--- src/rtl/cr_cmd_issue.sv ---
// Host-side command issuer for cr_decode: queues legal opcodes in a small FIFO
// and emits paced single-cycle write strobes the decoder can follow.
module cr_cmd_issue #(
    parameter int DEPTH = 4,
    parameter int AW    = 2,
    parameter int GAP   = 0
) (
    input  logic        clk,
    input  logic        rst,
    input  logic        cmd_valid,
    input  logic [3:0]  cmd_opcode,
    output logic        cmd_ready,
    output logic        we,
    output logic [3:0]  opcodeO,
    output logic        busy,
    output logic        err_illegal,
    output logic [15:0] issued_cnt
);

    typedef enum logic [1:0] {
        S_IDLE,
        S_ISSUE,
        S_HOLD,
        S_GAP
    } state_t;

    localparam logic [AW:0] FULL_CNT = (AW+1)'(DEPTH);
    localparam logic [3:0]  GAP_LAST = 4'(GAP - 1);

    state_t          state;
    logic [3:0]      fifo_mem [DEPTH];
    logic [AW-1:0]   wr_ptr;
    logic [AW-1:0]   rd_ptr;
    logic [AW:0]     count;
    logic [3:0]      gap_cnt;
    logic            full;
    logic            accept;
    logic            legal;
    logic            push;
    logic            pop;

    function automatic logic is_legal(input logic [3:0] op);
        case (op)
            4'd0, 4'd1, 4'd2, 4'd4, 4'd5, 4'd6, 4'd8: is_legal = 1'b1;
            default:                                  is_legal = 1'b0;
        endcase
    endfunction

    assign full      = (count == FULL_CNT);
    assign cmd_ready = ~full;
    assign accept    = cmd_valid & ~full;
    assign legal     = is_legal(cmd_opcode);
    assign push      = accept & legal;
    // Pops are only taken from IDLE, so a command pushed this cycle is never
    // visible to the FSM until the following cycle.
    assign pop       = (state == S_IDLE) && (count != '0);
    assign busy      = (count != '0) || (state != S_IDLE);

    // Queue storage carries no reset; validity is tracked by count.
    always_ff @(posedge clk) begin
        if (push) begin
            fifo_mem[wr_ptr] <= cmd_opcode;
        end
    end

    always_ff @(posedge clk) begin
        if (rst) begin
            wr_ptr      <= '0;
            rd_ptr      <= '0;
            count       <= '0;
            err_illegal <= 1'b0;
        end else begin
            err_illegal <= accept & ~legal;
            if (push) begin
                wr_ptr <= wr_ptr + AW'(1);
            end
            if (pop) begin
                rd_ptr <= rd_ptr + AW'(1);
            end
            case ({push, pop})
                2'b10:   count <= count + (AW+1)'(1);
                2'b01:   count <= count - (AW+1)'(1);
                default: count <= count;
            endcase
        end
    end

    // Issue sequencer: IDLE loads the head, ISSUE raises we for one cycle,
    // HOLD keeps opcodeO steady while the decoder samples it, GAP pads.
    always_ff @(posedge clk) begin
        if (rst) begin
            state      <= S_IDLE;
            we         <= 1'b0;
            opcodeO    <= 4'd0;
            issued_cnt <= 16'd0;
            gap_cnt    <= 4'd0;
        end else begin
            case (state)
                S_IDLE: begin
                    we <= 1'b0;
                    if (pop) begin
                        opcodeO <= fifo_mem[rd_ptr];
                        state   <= S_ISSUE;
                    end
                end
                S_ISSUE: begin
                    we         <= 1'b1;
                    issued_cnt <= issued_cnt + 16'd1;
                    state      <= S_HOLD;
                end
                S_HOLD: begin
                    we      <= 1'b0;
                    gap_cnt <= 4'd0;
                    if (GAP == 0) begin
                        state <= S_IDLE;
                    end else begin
                        state <= S_GAP;
                    end
                end
                S_GAP: begin
                    we <= 1'b0;
                    if (gap_cnt == GAP_LAST) begin
                        state <= S_IDLE;
                    end else begin
                        gap_cnt <= gap_cnt + 4'd1;
                    end
                end
                default: begin
                    we    <= 1'b0;
                    state <= S_IDLE;
                end
            endcase
        end
    end

endmodule

--- config.mk ---
export PLATFORM = asap7
export DESIGN_NAME = cr_cmd_issue
export DESIGN_NICKNAME = d
export VERILOG_FILES = /design/src/rtl/cr_cmd_issue.sv
export SDC_FILE = /design/constraint.sdc
export NUM_CORES = 1
export LEC_CHECK = 0
export ABC_AREA = 0
export BUFFER_PORTS_ARGS = -buffer_cell BUFx2_ASAP7_75t_R
export CORE_AREA = 1 1 9.9 10.1
export CORNER = BC
export CTS_CLUSTER_SIZE = 24
export DETAILED_ROUTE_END_ITERATION = 8
export DIE_AREA = 0 0 10.9 11.1
export HOLD_SLACK_MARGIN = 15.0
export PLACE_DENSITY = 0.74
export SETUP_SLACK_MARGIN = 40.0
export SLEW_MARGIN = 20
export SYNTH_ARGS = -nofsm -noshare
export SYNTH_HDL_FRONTEND = slang
export SYNTH_SLANG_ARGS = --single-unit
--- constraint.sdc ---
# times in ps, capacitances in fF
create_clock -name clk -period 410 [get_ports clk]
set_clock_uncertainty 5 [all_clocks]
set_input_delay 61.5 -clock clk [delete_from_list [all_inputs] [get_ports clk]]
set_output_delay 61.5 -clock clk [all_outputs]
set_load 10 [all_outputs]
==> impl_metrics.json, run 1 <==
{
  "ys_ff_latch": 51,
  "switchingPower_w": 0.000215,
  "clk_latency_ps": 42,
  "grt_max_degree": 32,
  "slowest_stage": "DFFHQNx1",
  "firstDrtPassIters": 2,
  "avgSynthCellArea_um2": 0.126,
  "port_buffers": 30,
  "place.gp.congestion": 0.543,
  "synth_cell_types": 27,
  "hold_buffers": 0,
  "htree_levels": 2,
  "syn_to_final_growth_pct": 11.5,
  "relSlewSlack_pct": 54.0,
  "clockBufferDepth": 2,
  "grt_pass1_vias": 2062,
  "wire_per_inst_um": 1.50,
  "drive_above_1_share_pct": 29.5,
  "cts_buffers": 5,
  "hold_start": "cmd_valid",
  "internal_power_w": 0.000420,
  "max_freq_mhz": 4120,
  "grt_usage_pct": 5.78,
  "synth_ff_type": "DFFHQNx1",
  "ir_drop_uv": 3680,
  "viasPerCell": 6.16,
  "final_nets": 304,
  "min_path_type": "in2reg",
  "num_io_pins": 31,
  "rsz0062_at_grt": "false",
  "synth_most_common_cell": "DFFHQNx1",
  "wl_um": 547,
  "n_antenna_cell": 0,
  "drc": 0,
  "yosysWarnings": 1,
  "ff2ff_path_depth": 5,
  "cp_num_buf_inv": 2,
  "rr_startpoint": "state[1]$_SDFFE_PP0P_",
  "p_leak_nw": 23.8,
  "fin_util_pct": 49.0,
  "coreArea_um2": 78.9,
  "status": "completed",
  "path_clk_slew_ps": 32,
  "seq_power_share_pct": 44.1,
  "cts_setup_buffers": 0,
  "dr_total_vias": 2242,
  "worst_slew_pin_slew_ps": 147,
  "synth_top_area_share_pct": 42.9,
  "critPathCaptureType": "output pin",
  "min_period_ps": 242,
  "hold_path_end": "err_illegal$_SDFF_PP0_",
  "synth.top_cells.by_count": "51 x DFFHQNx1, 43 x INVx1, 22 x AO21x1",
  "root_buffer": "BUFx2",
  "cp_max_fo": 7,
  "whs_path_depth": 2,
  "place_inst": 356,
  "start_kind": "flip-flop",
  "synthArstFlopShare_pct": 0,
  "timing.final.crit_share_pct": 59.1,
  "critPathMaxStageDelay_ps": 49,
  "clock-sinks": 51,
  "reg2reg_slack_ps": 174,
  "syn-cell-area_um2": 34.6,
  "maxSlewViolCount": 0,
  "dieHeight_um": 11.1,
  "cts_tree": "built",
  "synth_seq_area_share_pct": 42.9,
  "drtIter0Drc": 56,
  "power_frac_comb_pct": 36.1,
  "die_w_um": 10.9,
  "yosys-top-cells-area": "DFFHQNx1 43%, AO21x1 5.6%, INVx1 5.4%",
  "cp.required_ps": 344,
  "post_cts_resized": 0,
  "fill_cells": 423,
  "grt_pass1_wl_um": 926,
  "swShare_pct": 33.8,
  "die_area_um2": 121,
  "worstSetupPathType": "reg2out",
  "synth_largest_area_cell": "DFFHQNx1",
  "crit_chain": "AND2x2, AND4x1, INVx1, BUFx2",
  "dp_hpwl_um": 420,
  "grt_overflow_total": 0,
  "clkPwrFrac_pct": 19.9,
  "path_delay_family": "simple AND/OR/NAND/NOR gates",
  "rows": 33,
  "tns_ps": 0,
  "hold_violations": 0,
  "whs_ps": 25.6,
  "ant_nets": 0,
  "synth_nets": 281,
  "synth_cells": 274,
  "start_util_pct": 43.9,
  "stdcell_count": 364,
  "setup_viol": 0,
  "cap_viol_max_count": 0,
  "r2r-end": "issued_cnt[13]$_SDFFE_PP0P_",
  "power_density_nw_per_um2": 16400,
  "crit_arrival_ps": 176
}
cells by family (layout without fill, tap and decap cells):
family,count (synthesis),in the layout,share of synthesized area [%]
compound gates,56,56,17.0
xor+xnor,11,11,5.18
buf+inv,58,82,9.09
flops,51,51,42.9
simple gates,98,98,25.8
worst max path at each step:
stage               slack, ps  cells past startpoint                        to             startpoint
detailed placement        174                      6  fifo_mem[0][0]$_DFFE_PP_          cmd_opcode[1]
finish                    168                      4                      busy  count[1]$_SDFFE_PP0P_
CTS                       168                      4                      busy  count[1]$_SDFFE_PP0P_
global route              160                      4                      busy  count[1]$_SDFFE_PP0P_
global placement          177                      6  fifo_mem[0][2]$_DFFE_PP_          cmd_opcode[1]
floorplan                 205                      6  fifo_mem[1][1]$_DFFE_PP_          cmd_opcode[2]
cells in the final DEF (no fill, tap or decap):
master	instances
NOR2x1	10
OAI21x1	5
OR5x1	2
DFFHQNx1	51
AOI21x1	5
AND2x2	14
AO221x1	2
OR3x1	16
XNOR2x1	2
OR2x2	5
AND3x1	15
OR4x1	8
INVx4	1
INVx1	43
XNOR2x2	9
AND3x2	1
AOI211x1	1
OA21x2	13
AOI221x1	1
AND5x1	1
BUFx12	3
BUFx2	35
AO21x1	22
NAND2x1	17
OA211x2	7
AND4x1	9
layer usage:
metal,track usage [%],share of wire [%],wire length [um],vias to the layer above
M1,-,-,-,952
M2,13.4,43,237,1188
M3,11.0,47,259,89
M4,2.27,7.5,41,13
M5,1.39,1.8,10,0
M6,0,0,0,0
M7,0,0,0,-
power by group through the flow:
stage               Combinational [W]  Sequential (W)  Clock, W
detailed placement           0.000230        0.000287         0
global route                 0.000239        0.000282  0.000132
global placement             0.000228        0.000287         0
floorplan                    0.000222        0.000271         0
CTS                          0.000230        0.000280  0.000127
finish                       0.000229        0.000280  0.000126
through the flow:
step	worst slack [ps]	instance area [um^2]	total power (W)
after floorplan	205	34.6	0.000493
after global placement	177	37.6	0.000516
after detailed placement	174	37.6	0.000517
after CTS	168	38.6	0.000637
after global routing	160	38.6	0.000653
final	168	38.6	0.000635
registers in the layout, summed over array words and instances, names as in the netlist:
name	flops
wr_ptr	2
gap_cnt	4
we	1
issued_cnt	16
state	2
opcodeO	4
fifo_mem	16
count	3
rd_ptr	2
err_illegal	1
layout make-up:
cell class	instances	area, um^2	share of cell area, %
Timing Repair Buffer	30	2.19	5.66
Clock buffer	8	1.06	2.75
Sequential cell	51	14.9	38.5
Multi-Input combinational cell	165	16.6	43.0
Inverter	44	1.97	5.09
Tap cell	66	1.92	4.98
No activity file was read; power rests on OpenSTA's default activity.
==> inputs of run 2 (changes only) <==
Settings changed: PLACE_DENSITY 0.74 to 0.76.
Clock period 410 ps to 220 ps, I/O delays scaled along.
==> run 2 against run 1 <==
Design area rose by 14%; routed wire length rose by 13%; sequential cell count did not move; die area did not move; sequential power rose by 81%; combinational power rose to 2.6 times the previous value; utilization rose by 6.8 points; critical path depth did not move; first-iteration DRC count rose by 1.8%; sequential share of layout area fell by 4.7 points; cell count rose by 14%; critical endpoint unchanged; largest cell class unchanged; largest power group is now combinational cells.
==> impl_metrics.json, run 2 (synthesized netlist as in run 1, its figures left out) <==
{
  "status": "completed",
  "ant_nets": 0,
  "hold_violations": 0,
  "stdcell_count": 416,
  "coreArea_um2": 78.9,
  "grt_pass1_wl_um": 1010,
  "die_area_um2": 121,
  "rows": 33,
  "power_density_nw_per_um2": 30000,
  "busiest_layer": "M3",
  "crit_arrival_ps": 160,
  "start_util_pct": 43.9,
  "p_leak_nw": 30.7,
  "viasPerCell": 6.12,
  "dp_hpwl_um": 418,
  "final_nets": 356,
  "min_path_type": "in2reg",
  "grt_pass1_vias": 2369,
  "grt_max_degree": 16,
  "rsz0062_at_grt": "true",
  "wl_um": 616,
  "tns_ps": 0,
  "crit_path_start": "state[1]$_SDFFE_PP0P_",
  "cts_tree": "built",
  "relSlewSlack_pct": 82.0,
  "clockBufferDepth": 2,
  "start_kind": "flip-flop",
  "critPathCaptureType": "output pin",
  "setup_viol": 0,
  "clk_latency_ps": 43,
  "layout_commonest_cell": "DFFHQNx1",
  "ir_drop_uv": 7110,
  "cap_viol_max_count": 0,
  "firstDrtPassIters": 4,
  "reg.largest.list": "fifo_mem: 16 flops, issued_cnt: 16 flops",
  "dr_total_vias": 2546,
  "n_antenna_cell": 0,
  "cp.required_ps": 182,
  "dieHeight_um": 11.1,
  "path_clk_slew_ps": 35,
  "place.gp.congestion": 0.549,
  "min_period_ps": 198,
  "grt_overflow_total": 0,
  "m4_usage_pct": 2.00,
  "drtIter0Drc": 57,
  "maxSlewViolCount": 0,
  "drive_above_1_share_pct": 42.3,
  "whs_ps": 15.6,
  "port_buffers": 30,
  "root_buffer": "BUFx2",
  "hold_start": "cmd_opcode[0]",
  "clock-sinks": 51,
  "syn_to_final_growth_pct": 27.1,
  "htree_levels": 2,
  "timing.final.crit_share_pct": 89.9,
  "max_freq_mhz": 5060,
  "die_w_um": 10.9,
  "cts_buffers": 5,
  "grt_usage_pct": 6.27,
  "drc": 0,
  "place_inst": 365,
  "layout_common_cells": "51 x DFFHQNx1, 45 x BUFx2, 42 x INVx1",
  "fin_util_pct": 55.8,
  "worstSetupPathType": "reg2out",
  "worst_slew_pin_slew_ps": 57.5,
  "cp_max_fo": 2,
  "wire_per_inst_um": 1.48,
  "grtUsagem2_pct": 12.8,
  "num_io_pins": 31,
  "reg2reg_slack_ps": 26,
  "use_m3_pct": 13.8,
  "rr_startpoint": "issued_cnt[2]$_SDFFE_PP0P_"
}
==> run 2: layout make-up <==
class / instances / area (um^2)
timing repair buffer: 80 / 6.88
inverter: 44 / 1.98
tap: 66 / 1.92
multi-input combinational: 167 / 17.3
sequential: 51 / 14.9
clock buffer: 8 / 1.04
fill: 382 / 34.9
==> run 2: metrics by stage <==
stage	area, um^2	worst slack [ps]	total power (W)
2_1_floorplan	34.7	17.4	0.000924
3_3_place_gp	38.4	14.7	0.000972
3_5_place_dp	38.4	12.4	0.000975
4_1_cts	42.6	23.1	0.00127
5_1_grt	44.0	16.8	0.00135
6_report	44.0	22.3	0.00132
==> run 2: worst paths after layout <==
path,endpoint,cells after the start
max,busy,4
min,fifo_mem[0][0]$_DFFE_PP_,3
max reg2reg,issued_cnt[15]$_SDFFE_PP0P_,6
min reg2reg,fifo_mem[2][0]$_DFFE_PP_,2
==> run 2: report_power, final <==
| group | switching (W) | internal [W] | leakage, nW |
|---|---|---|---|
| registers | 0.0000495 | 0.000459 | 8.22 |
| logic | 0.000279 | 0.000305 | 21.6 |
| clock network | 0.000114 | 0.000114 | 0.848 |
==> run 2: critical path, stage by stage, from the launching register on <==
cell and delay (ps):
DFFHQNx1 52, BUFx3 18, AND4x1 21, INVx1 8
BUFx6f 17
==> run 2: what timing repair did <==
action / 4_1_cts / 5_1_grt
pin swaps: 12 / 12
gates resized for setup: 18 / 7
setup buffers: 19 / 9
endpoints found under the hold margin: 21 / 2
cloned: 1 / 1
hold buffers: 11 / 2
setup endpoints to repair: 34 / 39
==> run 2: layer usage <==
layer / wire length [um] / share of wire, %
M7: 0 / 0
M6: 0 / 0
M5: 13 / 2.1
M4: 46 / 7.5
M3: 326 / 53
M2: 230 / 37
==> inputs of run 3 (changes only) <==
==> constraint.sdc (replaced) <==
# times in ps, capacitances in fF
create_clock -name clk -period 220 [get_ports clk]
set_clock_uncertainty 5 [all_clocks]
set_input_delay 22 -clock clk [delete_from_list [all_inputs] [get_ports clk]]
set_output_delay 22 -clock clk [all_outputs]
set_load 10 [all_outputs]
==> run 3 against run 2 <==
Sequential power barely moved; die area did not move; register-to-register slack barely moved; highest routed layer unchanged.
==> impl_metrics.json, run 3 (synthesized netlist as in run 1, its figures left out) <==
{
  "cts_tree": "built",
  "r2r-end": "issued_cnt[15]$_SDFFE_PP0P_",
  "start_util_pct": 43.9,
  "grt_max_degree": 19,
  "die_w_um": 10.9,
  "layout_common_cells": "50 x BUFx2, 50 x DFFHQNx1, 42 x INVx1",
  "final_nets": 349,
  "place.gp.congestion": 0.535,
  "clk_latency_ps": 41,
  "worstSetupPathType": "reg2reg",
  "start_kind": "flip-flop",
  "wl_um": 588,
  "drc": 0,
  "dieHeight_um": 11.1,
  "ant_nets": 0,
  "wl_m3_um": 294,
  "htree_levels": 2,
  "crit_path_start": "issued_cnt[3]$_SDFFE_PP0P_",
  "dp_slack_ps": 17.1,
  "viasPerCell": 6.03,
  "crit_arrival_ps": 223,
  "ff2ff_path_depth": 6,
  "drtIter0Drc": 30,
  "num_io_pins": 31,
  "power_density_nw_per_um2": 28000,
  "syn_to_final_growth_pct": 21.8,
  "wl_m2_um": 247,
  "worst_slew_pin_slew_ps": 57.0,
  "clock-sinks": 51,
  "root_buffer": "BUFx2",
  "die_area_um2": 121,
  "setup_slack_ps": 25.9,
  "reg.largest.list": "fifo_mem: 16 flops, issued_cnt: 16 flops",
  "grt_overflow_total": 0,
  "place_area_um2": 38.6,
  "p_leak_nw": 28.2,
  "grt_usage_pct": 6.00,
  "clockBufferDepth": 2,
  "coreArea_um2": 78.9,
  "cp_max_fo": 7,
  "whs_ps": 17.9,
  "max_freq_mhz": 5150,
  "setup_viol": 0,
  "min_path_type": "in2reg",
  "rows": 33,
  "timing.final.crit_share_pct": 88.2,
  "status": "completed",
  "dr_total_vias": 2453,
  "routed-wl-m4_um": 36,
  "firstDrtPassIters": 3,
  "cap_viol_max_count": 0,
  "critPathCaptureType": "flip-flop",
  "n_antenna_cell": 0,
  "wire_per_inst_um": 1.44,
  "cts_buffers": 5,
  "reg2reg_slack_ps": 26,
  "tns_ps": 0,
  "grt_pass1_wl_um": 967,
  "maxSlewViolCount": 0,
  "port_buffers": 30,
  "rr_startpoint": "issued_cnt[3]$_SDFFE_PP0P_",
  "dp_hpwl_um": 415,
  "hold_violations": 0,
  "drive_above_1_share_pct": 40.8,
  "power_w": 0.00118,
  "min_period_ps": 194,
  "fin_area_um2": 42.2,
  "rsz0062_at_grt": "true",
  "relSlewSlack_pct": 82.2,
  "path_clk_slew_ps": 31,
  "crit_end": "issued_cnt[15]$_SDFFE_PP0P_",
  "ir_drop_uv": 6450,
  "grt_pass1_vias": 2304,
  "cp.required_ps": 249
}
run 3: cell types whose count changed in the layout (fill, tap and decap cells not counted), moves of 2 or more:
| cell | delta |
|---|---|
| AND3x2 | +2 |
| AND3x4 | -2 |
| BUFx2 | +5 |
| BUFx3 | -5 |
| BUFx4f | -2 |
| BUFx6f | -5 |
run 3: critical path, stage by stage (launching register included):
cell and delay, ps:
DFFHQNx1 42, OR2x2 18, OR5x2 46, BUFx6f 17, OR4x1 32, XNOR2x1 10
AND2x2 15
run 3: cell type report:
cell class | count | area, um^2
well taps | 66 | 1.92
repair buffers | 74 | 6.01
clock buffers | 6 | 0.437
fillers | 424 | 36.7
flip-flops and latches | 51 | 14.9
inverters | 44 | 1.98
multi-input cells | 166 | 16.9
run 3: worst min-delay path by stage:
stage / start / slack (ps) / endpoint / cells past startpoint
after floorplan: cmd_valid / 20 / err_illegal$_SDFF_PP0_ / 1
after global placement: cmd_valid / 33 / err_illegal$_SDFF_PP0_ / 2
after detailed placement: cmd_valid / 33 / err_illegal$_SDFF_PP0_ / 2
after CTS: cmd_opcode[3] / 17 / fifo_mem[0][3]$_DFFE_PP_ / 4
after global routing: cmd_opcode[3] / 16 / fifo_mem[1][3]$_DFFE_PP_ / 4
final: cmd_opcode[3] / 18 / fifo_mem[0][3]$_DFFE_PP_ / 4
run 3: repair_timing:
item | CTS | global route
endpoints found under the setup margin | 30 | 29
hold buffers | 16 | 0
gates cloned | 1 | 0
pin swaps | 7 | 12
gates resized for setup | 9 | 5
setup buffers | 7 | 11
hold endpoints to repair | 22 | 0
run 3: report_power, final:
group          total, W  leakage [nW]  internal [W]  switching [W]
clock          0.000141         0.261     0.0000369       0.000104
combinational  0.000532          19.6      0.000269       0.000263
sequential     0.000507          8.27      0.000459      0.0000487
run 3: routing by layer:
layer / up-vias / share of wire [%] / global-route usage, %
M7: - / 0 / 0
M6: 0 / 0 / 0
M5: 0 / 1.9 / 1.56
M4: 17 / 6.1 / 1.94
M3: 95 / 50 / 12.7
M2: 1300 / 42 / 12.8
M1: 1041 / - / -
run 3: stage by stage:
step / util (%) / cells
2_1_floorplan: - / 274
4_1_cts: 52.1 / 396
3_3_place_gp: 48.9 / 366
5_1_grt: 53.5 / 407
6_report: 53.5 / 407
3_5_place_dp: 48.9 / 366
